`src/rtl/decode.sv`:
```
// decode: RV32I decode stage sitting between fetch and execute.
//   Captures the PC, register indices, funct fields and the sign-extended
//   immediate of the fetched instruction into one pipeline register and
//   flags encodings that are not legal RV32I (or RV32M when ENABLE_M=1).
// Ports:
//   CLK, RSTN        clock, synchronous active-high reset
//   PC_IN, INSTR_IN  instruction and its PC from fetch
//   PREV_VALID       fetch output valid
//   HALT             local stall request
//   NEXT_STALLED     execute stage stalled
//   FLUSH            kill the instruction held here (branch redirect)
//   STALLED          NEXT_STALLED | HALT, back to fetch
//   VALID            registered outputs hold a live instruction
//   PC_OUT, OPCODE, RD, RS1, RS2, FUNCT3, FUNCT7, IMM, ILLEGAL  decoded fields
//   DECODE_COUNT     valid instructions accepted since reset
module decode #(
  parameter int ENABLE_M = 0,
  parameter int CNT_W    = 32
) (
  input  logic             CLK,
  input  logic             RSTN,
  input  logic [31:0]      PC_IN,
  input  logic [31:0]      INSTR_IN,
  input  logic             PREV_VALID,
  input  logic             HALT,
  input  logic             NEXT_STALLED,
  input  logic             FLUSH,
  output logic             STALLED,
  output logic             VALID,
  output logic [31:0]      PC_OUT,
  output logic [6:0]       OPCODE,
  output logic [4:0]       RD,
  output logic [4:0]       RS1,
  output logic [4:0]       RS2,
  output logic [2:0]       FUNCT3,
  output logic [6:0]       FUNCT7,
  output logic [31:0]      IMM,
  output logic             ILLEGAL,
  output logic [CNT_W-1:0] DECODE_COUNT
);
  localparam logic [6:0] OP_LUI    = 7'b0110111;
  localparam logic [6:0] OP_AUIPC  = 7'b0010111;
  localparam logic [6:0] OP_JAL    = 7'b1101111;
  localparam logic [6:0] OP_JALR   = 7'b1100111;
  localparam logic [6:0] OP_BRANCH = 7'b1100011;
  localparam logic [6:0] OP_LOAD   = 7'b0000011;
  localparam logic [6:0] OP_STORE  = 7'b0100011;
  localparam logic [6:0] OP_OPIMM  = 7'b0010011;
  localparam logic [6:0] OP_OP     = 7'b0110011;
  localparam logic [6:0] OP_MISC   = 7'b0001111;
  localparam logic [6:0] OP_SYSTEM = 7'b1110011;

  typedef struct packed {
    logic [31:0] pc;
    logic [6:0]  op;
    logic [4:0]  rd;
    logic [4:0]  rs1;
    logic [4:0]  rs2;
    logic [2:0]  f3;
    logic [6:0]  f7;
    logic [31:0] imm;
    logic        ill;
  } dec_t;

  logic [31:0] i;
  logic [6:0]  opc, f7;
  logic [2:0]  f3;
  logic [31:0] imm_raw;
  logic        has_rd, ill;
  dec_t        dec_d, dec_q;
  logic        vld_q;
  logic [CNT_W-1:0] cnt_q;

  assign i   = INSTR_IN;
  assign opc = i[6:0];
  assign f3  = i[14:12];
  assign f7  = i[31:25];

  assign STALLED = NEXT_STALLED | HALT;

  always_comb begin
    imm_raw = '0;
    has_rd  = 1'b1;
    ill     = 1'b0;
    case (opc)
      OP_LUI, OP_AUIPC: imm_raw = {i[31:12], 12'b0};
      OP_JAL:  imm_raw = {{11{i[31]}}, i[31], i[19:12], i[20], i[30:21], 1'b0};
      OP_JALR: begin
        imm_raw = {{20{i[31]}}, i[31:20]};
        ill     = (f3 != 3'b000);
      end
      OP_LOAD: begin
        imm_raw = {{20{i[31]}}, i[31:20]};
        ill     = (f3 == 3'b011) || (f3 == 3'b110) || (f3 == 3'b111);
      end
      OP_OPIMM: begin
        imm_raw = {{20{i[31]}}, i[31:20]};
        // shift-immediates reuse imm[11:5] as a funct7 qualifier
        if (f3 == 3'b001)
          ill = (f7 != 7'b0000000);
        else if (f3 == 3'b101)
          ill = (f7 != 7'b0000000) && (f7 != 7'b0100000);
      end
      OP_MISC, OP_SYSTEM: imm_raw = {{20{i[31]}}, i[31:20]};
      OP_STORE: begin
        imm_raw = {{20{i[31]}}, i[31:25], i[11:7]};
        has_rd  = 1'b0;
        ill     = (f3 > 3'b010);
      end
      OP_BRANCH: begin
        imm_raw = {{19{i[31]}}, i[31], i[7], i[30:25], i[11:8], 1'b0};
        has_rd  = 1'b0;
        ill     = (f3 == 3'b010) || (f3 == 3'b011);
      end
      OP_OP: begin
        case (f7)
          7'b0000000: ill = 1'b0;
          7'b0100000: ill = !((f3 == 3'b000) || (f3 == 3'b101));
          7'b0000001: ill = (ENABLE_M == 0);
          default:    ill = 1'b1;
        endcase
      end
      // opcode already carries i[1:0], so non-32-bit encodings land here too
      default: ill = 1'b1;
    endcase
  end

  always_comb begin
    dec_d     = '0;
    dec_d.pc  = PC_IN;
    dec_d.op  = opc;
    dec_d.rd  = (has_rd && !ill) ? i[11:7] : 5'd0;
    dec_d.rs1 = i[19:15];
    dec_d.rs2 = i[24:20];
    dec_d.f3  = f3;
    dec_d.f7  = f7;
    dec_d.imm = ill ? 32'd0 : imm_raw;
    dec_d.ill = ill;
  end

  always_ff @(posedge CLK) begin
    if (RSTN) begin
      vld_q <= 1'b0;
      dec_q <= '0;
      cnt_q <= '0;
    end else if (FLUSH) begin
      vld_q <= 1'b0;
    end else if (!STALLED) begin
      vld_q <= PREV_VALID;
      dec_q <= dec_d;
      if (PREV_VALID) cnt_q <= cnt_q + CNT_W'(1);
    end
  end

  assign VALID        = vld_q;
  assign PC_OUT       = dec_q.pc;
  assign OPCODE       = dec_q.op;
  assign RD           = dec_q.rd;
  assign RS1          = dec_q.rs1;
  assign RS2          = dec_q.rs2;
  assign FUNCT3       = dec_q.f3;
  assign FUNCT7       = dec_q.f7;
  assign IMM          = dec_q.imm;
  assign ILLEGAL      = dec_q.ill;
  assign DECODE_COUNT = cnt_q;
endmodule
```
`config.mk`:
```
export PLATFORM = ihp-sg13g2
export DESIGN_NAME = decode
export DESIGN_NICKNAME = d
export VERILOG_FILES = /design/src/rtl/decode.sv
export SDC_FILE = /design/constraint.sdc
export NUM_CORES = 1
export LEC_CHECK = 0
export ABC_AREA = 1
export BUFFER_PORTS_ARGS = -buffer_cell sg13g2_buf_1
export CAP_MARGIN = 40
export CORE_MARGIN = 25
export CORE_UTILIZATION = 57
export CTS_BUF_LIST = sg13g2_buf_8
export DETAILED_ROUTE_END_ITERATION = 16
export PLACE_DENSITY = 0.94
export SLEW_MARGIN = 40
export SYNTH_ARGS = -nofsm -noshare
export SYNTH_HDL_FRONTEND = slang
export SYNTH_SLANG_ARGS = --single-unit
```
`constraint.sdc`:
```
create_clock -name CLK -period 5.25 [get_ports CLK]
set_input_delay 0.7875 -clock CLK [delete_from_list [all_inputs] [get_ports CLK]]
set_output_delay 0.7875 -clock CLK [all_outputs]
set_load 0.02 [all_outputs]
```
# Word level (Yosys, flattened, before mapping)
# Index checks and enable logic that the tools add are counted.
# op_classes
eq_ne,19
n_mul,0
shifts,0
n_reduce_logical,19
magnitude_cmp,1
bitwise_logic,3
mux,8
n_addsub,1
div,0
# op_table
operator,n
one-hot mux 32 bit (5 select lines),1
"adder 32 x 1 -> 32 bit, second input constant",1
two-way mux 32 bit,1
"== test 7 x 6 -> 1 bit, second input constant",4
"== test 7 bit, second input constant",4
"== test 7 x 5 -> 1 bit, second input constant",2
OR reduction 5 bit,2
"== test 3 bit, second input constant",3
"== test 7 x 2 -> 1 bit, second input constant",1
"== test 7 x 4 -> 1 bit, second input constant",1
zero test 7 bit,1
"!= test 7 x 6 -> 1 bit, second input constant",1
one-hot mux 1 bit (7 select lines),1
nonzero test 7 bit,1
"== test 3 x 2 -> 1 bit, second input constant",2
OR reduction 2 bit,3
two-way mux 5 bit,1
logical OR 1 bit,4
"== test 3 x 1 -> 1 bit, second input constant",1
"greater-than comparator 3 x 2 -> 1 bit, second input constant",1
zero test 3 bit,1
two-way mux 1 bit,3
AND reduction 3 bit,1
nonzero test 3 bit,1
6 further kinds,9
# word_totals
ramBits,0
inputBits,70
n_memories,0
register_bits,130
rom_bits,0
out_inout_bits,131
elab_cells,62
latchBits,0

# Logic depth before layout (Yosys ltp)
# Gate-level depths: netlist of run 1.
# depth
depth_word,8
ltp_mapped,17
mapped_depth_nobuf,16

# Worst setup path before layout of run 1
# Ideal clock, no wire load.
# synth_path
path_kind,input port to flip-flop
startpoint,input port NEXT_STALLED
endpoint,"register cnt_q[30], in the netlist DECODE_COUNT[30]"
t_arrival_ns,2.195
path_buffers,0
required_ns,5.130
path_stages,12
setup_slack_ns,2.935
setup_time_ns,0.120
cell_sequence,nor2_2 -> nand3_1 -> nor3_2 -> nand3_1 -> nor3_2 -> nand3_1 -> nor3_2 -> nand3_1 -> nor3_2 -> nand2_2 -> nand2b_2 -> nor2b_2
# synth_via
elab_chain_cells,3
# synth_lines
element,line_no,rtl
from (decl),26,"input logic NEXT_STALLED,"
bitwise OR 1 bit,79,assign STALLED = NEXT_STALLED | HALT;
inverter 1 bit (no line),-,
AND reduction 3 bit (no line),-,
to (signal assigned),151,if (PREV_VALID) cnt_q <= cnt_q + CNT_W'(1);
to (decl),72,logic [CNT_W-1:0] cnt_q;
# No other way between the ends.
# A chain may end at the register's enable or synchronous reset.

# Worst setup path after layout of run 1
# layout_path
startpoint,input port INSTR_IN[0]
endpoint,"register dec_q, in the netlist IMM[24]"
# layout_via
elab_chain_cells,4
elab_cells_between_ends,17
cone_classes,eq/ne (11); mux (3); reduce/logical (3)
# layout_lines
element,line_no,rtl
from (decl),23,"input logic [31:0] INSTR_IN,"
== test 7 x 4 -> 1 bit (tied with other cells),85,case (opc)
OR reduction 5 bit (no line) / OR reduction 2 bit (equally long branches),-,
one-hot mux 1 bit (7 select lines) / one-hot mux 32 bit (5 select lines) (equally long branches),85,
two-way mux 32 bit *,137,dec_d.imm = ill ? 32'd0 : imm_raw;
to (signal assigned),144,dec_q <= '0;
to (signal assigned),150,dec_q <= dec_d;
to (decl),70,"dec_t dec_d, dec_q;"
# Mark *: on every way between the ends. The rest lies on a longest branch, timed or not.

==> results of run 1 <==
## cells by family (layout without fill, tap and decap cells)
group,after synthesis,in the layout,share of synthesized area [%]
compound gates,174,174,14.83
other cells,1,130,0.06647
simple gates,258,258,19.58
buf+inv,131,394,7.196
flops,130,130,58.33
## worst max path at each step
stage,slack [ns],start,cells after the start,endpoint
5_1_grt,2.35,INSTR_IN[0],16,IMM[25]$_SDFFE_PP0P_
6_report,2.60,INSTR_IN[0],16,IMM[24]$_SDFFE_PP0P_
2_1_floorplan,2.94,NEXT_STALLED,12,DECODE_COUNT[30]$_SDFFE_PP0P_
3_3_place_gp,2.62,INSTR_IN[1],16,IMM[28]$_SDFFE_PP0P_
3_5_place_dp,2.45,INSTR_IN[0],16,IMM[30]$_SDFFE_PP0P_
4_1_cts,2.66,INSTR_IN[1],16,IMM[24]$_SDFFE_PP0P_
## cell usage in the layout (no fill, tap or decap), drive strengths merged, types with 10 or more instances in the layout
cell	count
nor2	78
a22oi	23
buf	298
nand3	11
nand2	85
nand2b	10
dfrbpq	130
tiehi	130
nor3	42
inv	96
a21oi	87
o21ai	64
nor2b	14
## cell type report
type | instances | area [um^2]
inverter | 94 | 515.3
clock buffer | 49 | 1156
sequential | 130 | 6369
tie | 130 | 943.5
fill | 775 | 4188
clock inverter | 2 | 10.89
multi-input combinational | 432 | 3758
timing repair buffer | 249 | 1807
## power groups by stage
stage	clock [mW]	combinational, mW	sequential, mW
6_report	0.999	0.109	1.37
5_1_grt	1.05	0.122	1.38
4_1_cts	1.00	0.106	1.37
3_3_place_gp	0	0.102	1.38
3_5_place_dp	0	0.104	1.38
2_1_floorplan	0	0.0482	1.40
## worst max-delay path: stages
cell and delay (ns):
sg13g2_buf_1 0.07, sg13g2_nand2_1 0.09, sg13g2_nor3_1 0.27, sg13g2_inv_1 0.10, sg13g2_nor2b_1 0.23, sg13g2_inv_2 0.14, sg13g2_nand2_1 0.10, sg13g2_nor2_1 0.07
sg13g2_nand2_1 0.05, sg13g2_nand2_1 0.13, sg13g2_inv_1 0.12, sg13g2_nand2_2 0.13, sg13g2_inv_2 0.11, sg13g2_buf_1 0.21, sg13g2_a22oi_1 0.14, sg13g2_nor2_1 0.08
## layer usage
layer / vias to the layer above / global-route usage, % / part of all wire, %
Metal1: 3038 / - / -
Metal2: 2768 / 26.52 / 51
Metal3: 254 / 16.40 / 44
Metal4: 7 / 0.6547 / 5.3
Metal5: - / 0 / 0.14
## Yosys cell counts (all sizes together)
cell    instances  area share, %
a21oi          87            7.2
nand2          85            5.7
inv            94            4.7
and3            3           0.35
a22oi          23            2.3
buf            37            2.5
tiehi           1          0.066
nor2b          14            1.2
nand3b          2           0.23
nand3          11           0.91
and2            3           0.25
nor4            4           0.40
dfrbpq        130             58
nor2           78            5.2
o21ai          64            5.3
nand4           6           0.60
nand2b         10           0.88
nor3           42            3.8
## state kept, by name, summed over array words and instances, names as in the netlist
name          count
FUNCT3            3
RS2               5
FUNCT7            7
IMM              32
RD                5
OPCODE            7
ILLEGAL           1
DECODE_COUNT     32
VALID             1
PC_OUT           32
RS1               5
==> impl_metrics.xml, run 1 <==
<?xml version="1.0" encoding="UTF-8"?>
<metrics>
  <group name="status">
    <metric name="result_of_the_run" unit="">finished with violations</metric>
    <metric name="violations" unit="">max-fanout violations</metric>
  </group>
  <group name="floorplanning">
    <metric name="die_area" unit="um^2">35500</metric>
    <metric name="io-pin-count" unit="">201</metric>
    <metric name="coreArea" unit="um^2">18750</metric>
    <metric name="placementRows" unit="">36</metric>
    <metric name="initial_core_utilization" unit="%">58.25</metric>
    <metric name="die_width" unit="um">188.4</metric>
    <metric name="floorplan.die.height" unit="um">188.4</metric>
    <metric name="tap_cells" unit="">0</metric>
  </group>
  <group name="worst_setup_path">
    <metric name="timing.rr.end" unit="">DECODE_COUNT[30]$_SDFFE_PP0P_</metric>
    <metric name="crit_fanout" unit="">8</metric>
    <metric name="r2r.worst_path.cells" unit="">13</metric>
    <metric name="critical_path.endpoint_type" unit="">register</metric>
    <metric name="timing_worst_setup_path_type" unit="">in2reg</metric>
    <metric name="arrival_time_of_data_at_the_critical_path_endpoint" unit="ns">2.81</metric>
    <metric name="launching_point_of_the_worst_reg2reg_path" unit="">DECODE_COUNT[0]$_SDFFE_PP0P_</metric>
    <metric name="regToRegSetupSlack" unit="ns">3.17</metric>
    <metric name="worstSetupStartpointType" unit="">primary input</metric>
    <metric name="critical_path_data_required_time" unit="ns">5.42</metric>
  </group>
  <group name="min_path">
    <metric name="holdCritStartpoint" unit="">PC_OUT[20]$_SDFFE_PP0P_</metric>
    <metric name="hold_path_depth" unit="">2</metric>
    <metric name="min_delay_worst_endpoint" unit="">PC_OUT[20]$_SDFFE_PP0P_</metric>
    <metric name="worstHoldPathType" unit="">reg2reg</metric>
  </group>
  <group name="timing">
    <metric name="fin_worst_hold_slack" unit="ns">0.2811</metric>
    <metric name="clock-skew-final" unit="ns">0.006545</metric>
    <metric name="setup_viol" unit="">0</metric>
    <metric name="drv_fanout" unit="">1</metric>
    <metric name="worst_pin_slew" unit="ns">0.3834</metric>
    <metric name="fmax" unit="GHz">0.3780</metric>
    <metric name="maxSlewHeadroom" unit="%">84.71</metric>
    <metric name="layout_min_cycle_time" unit="ns">2.646</metric>
    <metric name="setup_slack_of_the_critical_path_after_layout" unit="ns">2.604</metric>
    <metric name="min_period_over_period" unit="%">50.39</metric>
    <metric name="setup_tns_after_final_layout" unit="ns">0</metric>
    <metric name="unrepaired_setup_endpoints_after_global_routing" unit="">no</metric>
    <metric name="hold_viol" unit="">0</metric>
    <metric name="final-max-slew-violation-count" unit="">0</metric>
  </group>
  <group name="routing">
    <metric name="detail_route.iter0.violations" unit="">537</metric>
    <metric name="drt_pre_antenna_iters" unit="">5</metric>
    <metric name="vias" unit="">6067</metric>
    <metric name="drc_errors" unit="">0</metric>
    <metric name="metal3RoutedLength" unit="um">12430</metric>
    <metric name="wire_per_inst" unit="um">26.07</metric>
    <metric name="routed_via_density" unit="">5.587</metric>
    <metric name="routedLengthmetal2" unit="um">14340</metric>
    <metric name="final_antenna_net_count" unit="">0</metric>
    <metric name="dr_wl_metal4" unit="um">1498</metric>
    <metric name="drt_wl_total" unit="um">28310</metric>
  </group>
  <group name="cells_and_area">
    <metric name="final_area" unit="um^2">14560</metric>
    <metric name="drive_gt1_share" unit="%">5.617</metric>
    <metric name="flow.area_growth_from_synthesis" unit="%">33.33</metric>
    <metric name="postLayoutCoreUtil" unit="%">77.66</metric>
    <metric name="final_nets" unit="">1156</metric>
    <metric name="antenna-diode-count" unit="">0</metric>
    <metric name="layoutNonFillerInstCount" unit="">1086</metric>
  </group>
  <group name="global_route">
    <metric name="first_global_vias" unit="">6144</metric>
    <metric name="antenna_found_initial" unit="">0</metric>
    <metric name="groute.usage.overall" unit="%">10.60</metric>
    <metric name="first_pass_grt_wire_length" unit="um">43160</metric>
    <metric name="grt_max_degree" unit="">17</metric>
    <metric name="leftover_overflow_at_the_end_of_global_routing" unit="">0</metric>
  </group>
  <group name="power_and_ir_drop">
    <metric name="finalPower" unit="mW">2.484</metric>
    <metric name="p_int" unit="mW">2.081</metric>
    <metric name="power_per_cell_area" unit="nW/um^2">170.6</metric>
    <metric name="leakage_power" unit="nW">352.9</metric>
    <metric name="combinationalPowerShare" unit="%">4.4</metric>
    <metric name="vdd_ir_drop_max" unit="mV">2.195</metric>
    <metric name="power_frac_clock" unit="%">40.2</metric>
    <metric name="netSwitchingFraction" unit="%">16.19</metric>
    <metric name="reg_power_share" unit="%">55.4</metric>
    <metric name="netSwitchingPower" unit="mW">0.4021</metric>
  </group>
  <group name="clocking">
    <metric name="cts.sinks" unit="">130</metric>
    <metric name="cts.repair_timing.setup_buffer_count" unit="">0</metric>
    <metric name="clkLatencyLatePin" unit="ns">0.29</metric>
    <metric name="clockRootBuffer" unit="">sg13g2_buf_8</metric>
    <metric name="tritoncts.num_buffers" unit="">49</metric>
    <metric name="clock_slew_at_reported_path_ffs" unit="ns">0.02</metric>
    <metric name="buffer_levels_on_the_longest_clock_path" unit="">3</metric>
    <metric name="post_cts_resized" unit="">0</metric>
    <metric name="ctsHoldBuffers" unit="">0</metric>
    <metric name="tritoncts" unit="">done</metric>
    <metric name="cts.htree.levels" unit="">5</metric>
  </group>
  <group name="yosys">
    <metric name="yosys_register_bits" unit="">130</metric>
    <metric name="synth_sequential_area_ratio" unit="%">58.33</metric>
    <metric name="synth_area_per_cell" unit="um^2">15.73</metric>
    <metric name="synth.distinct_cells" unit="">25</metric>
    <metric name="netlist_instances" unit="">694</metric>
    <metric name="synth.cell_area" unit="um^2">10920</metric>
    <metric name="synthesis.yosys.warnings" unit="">1</metric>
  </group>
  <group name="place">
    <metric name="post-place-ws" unit="ns">2.449</metric>
    <metric name="place_congestion" unit="">0.5908</metric>
    <metric name="detailed_place.area" unit="um^2">13390</metric>
    <metric name="hpwlAfterDp" unit="um">21790</metric>
    <metric name="port_buffers" unit="">200</metric>
    <metric name="placedCellCount" unit="">1035</metric>
  </group>
  <group name="flow_run">
    <metric name="drv_cap" unit="">0</metric>
  </group>
</metrics>
Power figures use the tool's default switching activity.
==> inputs of run 2 (changes only) <==
--- a/config.mk
+++ b/config.mk
@@ -9,10 +9,10 @@
 export BUFFER_PORTS_ARGS = -buffer_cell sg13g2_buf_1
 export CAP_MARGIN = 40
 export CORE_MARGIN = 25
-export CORE_UTILIZATION = 57
+export CORE_UTILIZATION = 48
 export CTS_BUF_LIST = sg13g2_buf_8
 export DETAILED_ROUTE_END_ITERATION = 16
-export PLACE_DENSITY = 0.94
+export PLACE_DENSITY = 0.84
 export SLEW_MARGIN = 40
 export SYNTH_ARGS = -nofsm -noshare
 export SYNTH_HDL_FRONTEND = slang
==> constraint.sdc (replaced) <==
create_clock -name CLK -period 2.3 [get_ports CLK]
set_input_delay 0.345 -clock CLK [delete_from_list [all_inputs] [get_ports CLK]]
set_output_delay 0.345 -clock CLK [all_outputs]
set_load 0.02 [all_outputs]
==> run 2 against run 1 <==
The run still ends with max-fanout violations unresolved. Worst hold slack worse by 0.099 ns. Sequential power increased by 130%. Sequential cell count stayed put. Highest routed layer is now Metal4. First-iteration DRC count fell by 52%. Routed wire length decreased by 4.5%. Register-to-register slack got worse by 2.8 ns. Critical path depth down 3. Count of clock-buffer cells in the layout did not move. Clock skew down 0.0030 ns.
==> impl_metrics.xml, run 2 (same netlist as run 1, synthesis figures left out) <==
<?xml version="1.0" encoding="UTF-8"?>
<metrics>
  <group name="status">
    <metric name="result_of_the_run" unit="">finished with violations</metric>
    <metric name="violations" unit="">max-fanout violations</metric>
  </group>
  <group name="routing">
    <metric name="final_antenna_net_count" unit="">0</metric>
    <metric name="drt_pre_antenna_iters" unit="">4</metric>
    <metric name="vias" unit="">5774</metric>
    <metric name="drt_wl_total" unit="um">27040</metric>
    <metric name="routed_via_density" unit="">5.283</metric>
    <metric name="detail_route.iter0.violations" unit="">258</metric>
    <metric name="wire_per_inst" unit="um">24.74</metric>
    <metric name="drc_errors" unit="">0</metric>
  </group>
  <group name="worst_setup_path">
    <metric name="critPathLaunch" unit="">DECODE_COUNT[2]$_SDFFE_PP0P_</metric>
    <metric name="crit_fanout" unit="">4</metric>
    <metric name="launching_point_of_the_worst_reg2reg_path" unit="">DECODE_COUNT[2]$_SDFFE_PP0P_</metric>
    <metric name="r2r.worst_path.cells" unit="">13</metric>
    <metric name="critical_path.endpoint" unit="">DECODE_COUNT[30]$_SDFFE_PP0P_</metric>
    <metric name="regToRegSetupSlack" unit="ns">0.34</metric>
    <metric name="critical_path_data_required_time" unit="ns">2.49</metric>
    <metric name="timing.rr.end" unit="">DECODE_COUNT[30]$_SDFFE_PP0P_</metric>
    <metric name="worstSetupStartpointType" unit="">register</metric>
    <metric name="critical_path.endpoint_type" unit="">register</metric>
    <metric name="timing_worst_setup_path_type" unit="">reg2reg</metric>
    <metric name="arrival_time_of_data_at_the_critical_path_endpoint" unit="ns">2.15</metric>
  </group>
  <group name="place">
    <metric name="post-place-ws" unit="ns">0.09200</metric>
    <metric name="hpwlAfterDp" unit="um">22130</metric>
    <metric name="port_buffers" unit="">200</metric>
    <metric name="place_congestion" unit="">0.5715</metric>
    <metric name="detailed_place.area" unit="um^2">13440</metric>
    <metric name="placedCellCount" unit="">1042</metric>
  </group>
  <group name="power_and_ir_drop">
    <metric name="power_per_cell_area" unit="nW/um^2">388.5</metric>
    <metric name="leakage_power" unit="nW">545.2</metric>
    <metric name="vdd_ir_drop_max" unit="mV">13.29</metric>
    <metric name="finalPower" unit="mW">5.676</metric>
  </group>
  <group name="global_route">
    <metric name="groute.usage.overall" unit="%">9.062</metric>
    <metric name="antenna_found_initial" unit="">0</metric>
    <metric name="first_global_vias" unit="">5879</metric>
    <metric name="first_pass_grt_wire_length" unit="um">40820</metric>
    <metric name="grt_max_degree" unit="">17</metric>
    <metric name="leftover_overflow_at_the_end_of_global_routing" unit="">0</metric>
  </group>
  <group name="min_path">
    <metric name="worstHoldPathType" unit="">in2reg</metric>
  </group>
  <group name="timing">
    <metric name="maxSlewHeadroom" unit="%">86.40</metric>
    <metric name="hold_viol" unit="">0</metric>
    <metric name="clock-skew-final" unit="ns">0.003509</metric>
    <metric name="drv_fanout" unit="">1</metric>
    <metric name="worst_pin_slew" unit="ns">0.3410</metric>
    <metric name="final-max-slew-violation-count" unit="">0</metric>
    <metric name="layout_min_cycle_time" unit="ns">1.964</metric>
    <metric name="fmax" unit="GHz">0.5091</metric>
    <metric name="min_period_over_period" unit="%">85.41</metric>
    <metric name="setup_tns_after_final_layout" unit="ns">0</metric>
    <metric name="setup_viol" unit="">0</metric>
    <metric name="fin_worst_hold_slack" unit="ns">0.1821</metric>
    <metric name="setup_slack_of_the_critical_path_after_layout" unit="ns">0.3356</metric>
    <metric name="unrepaired_setup_endpoints_after_global_routing" unit="">no</metric>
  </group>
  <group name="cells_and_area">
    <metric name="flow.area_growth_from_synthesis" unit="%">33.80</metric>
    <metric name="layoutNonFillerInstCount" unit="">1093</metric>
    <metric name="final_nets" unit="">1163</metric>
    <metric name="drive_gt1_share" unit="%">5.581</metric>
    <metric name="final_area" unit="um^2">14610</metric>
    <metric name="num-fill-cells" unit="">1120</metric>
    <metric name="most_common_cell_after_layout_fill_and_taps_aside" unit="">sg13g2_buf_1</metric>
    <metric name="most_frequent_cells_in_the_layout" unit="">sg13g2_buf_1 (256), sg13g2_dfrbpq_1 (130), sg13g2_tiehi (130)</metric>
    <metric name="postLayoutCoreUtil" unit="%">65.96</metric>
    <metric name="antenna-diode-count" unit="">0</metric>
  </group>
  <group name="flow_run">
    <metric name="drv_cap" unit="">0</metric>
  </group>
  <group name="clocking">
    <metric name="buffer_levels_on_the_longest_clock_path" unit="">3</metric>
    <metric name="post_cts_resized" unit="">0</metric>
    <metric name="tritoncts.num_buffers" unit="">49</metric>
    <metric name="clockRootBuffer" unit="">sg13g2_buf_8</metric>
    <metric name="cts.htree.levels" unit="">5</metric>
    <metric name="clock_slew_at_reported_path_ffs" unit="ns">0.02</metric>
    <metric name="tritoncts" unit="">done</metric>
    <metric name="ctsHoldBuffers" unit="">0</metric>
    <metric name="cts.sinks" unit="">130</metric>
    <metric name="cts.repair_timing.setup_buffer_count" unit="">0</metric>
    <metric name="clkLatencyLatePin" unit="ns">0.30</metric>
  </group>
  <group name="floorplanning">
    <metric name="placementRows" unit="">39</metric>
    <metric name="die_area" unit="um^2">40330</metric>
    <metric name="die_width" unit="um">200.8</metric>
    <metric name="floorplan.die.height" unit="um">200.8</metric>
    <metric name="tap_cells" unit="">0</metric>
    <metric name="initial_core_utilization" unit="%">49.30</metric>
    <metric name="coreArea" unit="um^2">22150</metric>
    <metric name="io-pin-count" unit="">201</metric>
  </group>
</metrics>
## run 2: changes by cell type in the layout (fill, tap and decap cells not counted)
cell          delta
sg13g2_buf_1     +7
## run 2: power by group
group / switching (mW) / internal, mW / total (mW)
clock: 0.734 / 1.56 / 2.29
combinational: 0.175 / 0.0709 / 0.246
sequential: 0.0139 / 3.12 / 3.14
## run 2: how the worst min path moves through the flow
stage                       startpoint                      end  cells past startpoint
2_1_floorplan  PC_OUT[31]$_SDFFE_PP0P_  PC_OUT[31]$_SDFFE_PP0P_                      2
3_3_place_gp    PC_OUT[0]$_SDFFE_PP0P_   PC_OUT[0]$_SDFFE_PP0P_                      2
3_5_place_dp   PC_OUT[21]$_SDFFE_PP0P_  PC_OUT[21]$_SDFFE_PP0P_                      2
4_1_cts                          FLUSH       VALID$_SDFFE_PP0N_                      2
5_1_grt                          FLUSH       VALID$_SDFFE_PP0N_                      2
6_report                         FLUSH       VALID$_SDFFE_PP0N_                      2
## run 2: worst max-delay path, cell delays in order (launching register included)
cell,delay (ns)
sg13g2_dfrbpq_1,0.21
sg13g2_nand2_1,0.08
sg13g2_inv_1,0.06
sg13g2_nand2_1,0.15
sg13g2_nor3_2,0.13
sg13g2_nand3_1,0.15
sg13g2_nor3_2,0.15
sg13g2_nand3_1,0.17
sg13g2_nor3_2,0.16
sg13g2_nand3_1,0.23
sg13g2_nor3_2,0.16
sg13g2_nand3_1,0.11
sg13g2_nand2_1,0.07
sg13g2_nor2b_2,0.03
## run 2: final cells by class
cell class,instances,area [um^2],area share (%)
sequential,130,6369,43.59
multi-input combinational,432,3758,25.72
timing repair buffer,256,1858,12.72
inverter,94,515.3,3.527
clock buffer,49,1156,7.911
tie,130,943.5,6.458
clock inverter,2,10.89,0.07452
## run 2: metal layers
metal | vias to the layer above | track usage (%) | wire (um)
Metal1 | 3046 | - | -
Metal3 | 117 | 14.59 | 12530
Metal4 | 0 | 0 | 671
Metal2 | 2611 | 22.51 | 13840
Metal5 | - | 0 | 0
==> inputs of run 3 (changes only) <==
--- a/config.mk
+++ b/config.mk
@@ -9,11 +9,11 @@
 export BUFFER_PORTS_ARGS = -buffer_cell sg13g2_buf_1
 export CAP_MARGIN = 40
 export CORE_MARGIN = 25
-export CORE_UTILIZATION = 48
-export CTS_BUF_LIST = sg13g2_buf_8
+export CORE_UTILIZATION = 47
+export CTS_BUF_LIST = sg13g2_buf_16
 export DETAILED_ROUTE_END_ITERATION = 16
-export PLACE_DENSITY = 0.84
-export SLEW_MARGIN = 40
+export PLACE_DENSITY = 0.83
+export SLEW_MARGIN = 15
 export SYNTH_ARGS = -nofsm -noshare
 export SYNTH_HDL_FRONTEND = slang
 export SYNTH_SLANG_ARGS = --single-unit
==> run 3 against run 2 <==
The flow still finishes with violations (max-fanout violations). Largest cell class unchanged. Largest power group is now clock. Count of clock-buffer cells in the layout is the same. First-iteration DRC count grew 37%. Critical path depth grew 3. Clock skew shrank 0.00055 ns. Utilization grew 4.2 points. Critical endpoint is now IMM[28]$_SDFFE_PP0P_.
==> impl_metrics.xml, run 3 (same netlist as run 1, synthesis figures left out) <==
<?xml version="1.0" encoding="UTF-8"?>
<metrics>
  <group name="cells_and_area">
    <metric name="most_frequent_cells_in_the_layout" unit="">sg13g2_buf_1 (258), sg13g2_dfrbpq_1 (130), sg13g2_tiehi (130)</metric>
    <metric name="postLayoutCoreUtil" unit="%">70.17</metric>
    <metric name="layoutNonFillerInstCount" unit="">1095</metric>
    <metric name="flow.area_growth_from_synthesis" unit="%">43.70</metric>
    <metric name="final_area" unit="um^2">15690</metric>
    <metric name="antenna-diode-count" unit="">0</metric>
    <metric name="final-seq-area" unit="um^2">6369</metric>
    <metric name="multi_input_comb_area" unit="um^2">3758</metric>
    <metric name="final_nets" unit="">1165</metric>
    <metric name="most_common_cell_after_layout_fill_and_taps_aside" unit="">sg13g2_buf_1</metric>
    <metric name="drive_gt1_share" unit="%">5.571</metric>
    <metric name="num-fill-cells" unit="">1043</metric>
  </group>
  <group name="floorplanning">
    <metric name="tap_cells" unit="">0</metric>
    <metric name="initial_core_utilization" unit="%">48.83</metric>
    <metric name="io-pin-count" unit="">201</metric>
    <metric name="coreArea" unit="um^2">22360</metric>
    <metric name="floorplan.die.height" unit="um">202.4</metric>
    <metric name="die_area" unit="um^2">40970</metric>
    <metric name="die_width" unit="um">202.4</metric>
    <metric name="placementRows" unit="">39</metric>
  </group>
  <group name="worst_setup_path">
    <metric name="worstSetupStartpointType" unit="">primary input</metric>
    <metric name="crit_fanout" unit="">8</metric>
    <metric name="critical_path_data_required_time" unit="ns">2.45</metric>
    <metric name="r2r.worst_path.cells" unit="">13</metric>
    <metric name="critPathLaunch" unit="">INSTR_IN[1]</metric>
    <metric name="arrival_time_of_data_at_the_critical_path_endpoint" unit="ns">2.13</metric>
    <metric name="critical_path.endpoint_type" unit="">register</metric>
    <metric name="launching_point_of_the_worst_reg2reg_path" unit="">DECODE_COUNT[1]$_SDFFE_PP0P_</metric>
    <metric name="timing_worst_setup_path_type" unit="">in2reg</metric>
  </group>
  <group name="clocking">
    <metric name="post_cts_resized" unit="">0</metric>
    <metric name="cts.sinks" unit="">130</metric>
    <metric name="clkLatencyLatePin" unit="ns">0.28</metric>
    <metric name="cts.htree.levels" unit="">5</metric>
    <metric name="clockRootBuffer" unit="">sg13g2_buf_16</metric>
    <metric name="tritoncts.num_buffers" unit="">49</metric>
    <metric name="cts.repair_timing.setup_buffer_count" unit="">0</metric>
    <metric name="tritoncts" unit="">done</metric>
    <metric name="ctsHoldBuffers" unit="">0</metric>
    <metric name="clock_slew_at_reported_path_ffs" unit="ns">0.02</metric>
    <metric name="buffer_levels_on_the_longest_clock_path" unit="">3</metric>
  </group>
  <group name="timing">
    <metric name="fmax" unit="GHz">0.5055</metric>
    <metric name="clock-skew-final" unit="ns">0.002962</metric>
    <metric name="min_period_over_period" unit="%">86.01</metric>
    <metric name="unrepaired_setup_endpoints_after_global_routing" unit="">no</metric>
    <metric name="setup_viol" unit="">0</metric>
    <metric name="maxSlewHeadroom" unit="%">86.25</metric>
    <metric name="drv_fanout" unit="">1</metric>
    <metric name="worst_pin_slew" unit="ns">0.3449</metric>
    <metric name="setup_tns_after_final_layout" unit="ns">0</metric>
    <metric name="setup_slack_of_the_critical_path_after_layout" unit="ns">0.3217</metric>
    <metric name="layout_min_cycle_time" unit="ns">1.978</metric>
    <metric name="final-max-slew-violation-count" unit="">0</metric>
    <metric name="hold_viol" unit="">0</metric>
  </group>
  <group name="routing">
    <metric name="drt_pre_antenna_iters" unit="">4</metric>
    <metric name="wire_per_inst" unit="um">25.58</metric>
    <metric name="detail_route.iter0.violations" unit="">354</metric>
    <metric name="drt_wl_total" unit="um">28010</metric>
    <metric name="final_antenna_net_count" unit="">0</metric>
    <metric name="drc_errors" unit="">0</metric>
    <metric name="routed_via_density" unit="">5.364</metric>
    <metric name="vias" unit="">5874</metric>
  </group>
  <group name="global_route">
    <metric name="first_global_vias" unit="">5989</metric>
    <metric name="grt_max_degree" unit="">17</metric>
    <metric name="groute.usage.overall" unit="%">9.067</metric>
    <metric name="antenna_found_initial" unit="">0</metric>
    <metric name="first_pass_grt_wire_length" unit="um">42570</metric>
    <metric name="leftover_overflow_at_the_end_of_global_routing" unit="">0</metric>
  </group>
  <group name="place">
    <metric name="post-place-ws" unit="ns">0.1294</metric>
    <metric name="placedCellCount" unit="">1044</metric>
    <metric name="place_congestion" unit="">0.5711</metric>
    <metric name="detailed_place.area" unit="um^2">13460</metric>
    <metric name="port_buffers" unit="">200</metric>
    <metric name="hpwlAfterDp" unit="um">21870</metric>
  </group>
  <group name="power_and_ir_drop">
    <metric name="vdd_ir_drop_max" unit="mV">9.704</metric>
    <metric name="leakage_power" unit="nW">529.9</metric>
    <metric name="power_per_cell_area" unit="nW/um^2">476.3</metric>
  </group>
  <group name="min_path">
    <metric name="holdCritStartpoint" unit="">FLUSH</metric>
    <metric name="worstHoldPathType" unit="">in2reg</metric>
    <metric name="hold_path_depth" unit="">2</metric>
  </group>
  <group name="flow_run">
    <metric name="drv_cap" unit="">0</metric>
  </group>
  <group name="status">
    <metric name="result_of_the_run" unit="">finished with violations</metric>
    <metric name="violations" unit="">max-fanout violations</metric>
  </group>
</metrics>
-- run 3: worst paths after layout --
path,endpoint,slack (ns)
setup / recovery,IMM[28]$_SDFFE_PP0P_,0.32
hold / removal,VALID$_SDFFE_PP0N_,0.21
setup reg to reg,DECODE_COUNT[30]$_SDFFE_PP0P_,0.35
hold reg to reg,PC_OUT[23]$_SDFFE_PP0P_,0.28
-- run 3: critical path, cell delays in order --
cell	delay (ns)
sg13g2_buf_1	0.06
sg13g2_nand2_1	0.12
sg13g2_nor3_1	0.16
sg13g2_inv_1	0.07
sg13g2_nor2b_1	0.14
sg13g2_inv_2	0.12
sg13g2_nand2_1	0.09
sg13g2_nor2_1	0.06
sg13g2_nand2_1	0.05
sg13g2_nand2_1	0.14
sg13g2_inv_1	0.15
sg13g2_nand2_2	0.14
sg13g2_inv_2	0.11
sg13g2_buf_1	0.19
sg13g2_a22oi_1	0.10
sg13g2_nor2_1	0.07
-- run 3: area by class of cell --
cell class,count,share of cell area (%)
sequential,130,40.59
multi-input combinational,432,23.95
clock buffer,49,14.17
timing repair buffer,258,11.93
tie,130,6.013
inverter,94,3.284
clock inverter,2,0.06938
-- run 3: metrics by stage --
| stage | hold WS (ns) | power, mW |
|---|---|---|
| final | 0.2063 | 7.473 |
| after global routing | 0.1957 | 7.637 |
| after CTS | 0.1897 | 7.497 |
| after detailed placement | 0.2800 | 3.401 |
| after global placement | 0.2745 | 3.396 |
| after floorplan | 0.3251 | 3.297 |
-- run 3: metal layers --
| layer | wire length, um | global-route usage, % | up-vias |
|---|---|---|---|
| Metal1 | - | - | 3056 |
| Metal2 | 14710 | 22.51 | 2681 |
| Metal3 | 12540 | 14.54 | 137 |
| Metal4 | 759 | 0.04223 | 0 |
| Metal5 | 0 | 0 | - |
-- run 3: where the power goes --
part	switching [mW]	internal, mW	total (mW)
Sequential	0.0140	3.13	3.14
Clock	1.00	3.08	4.08
Combinational	0.177	0.0712	0.248
Total	1.19	6.28	7.47
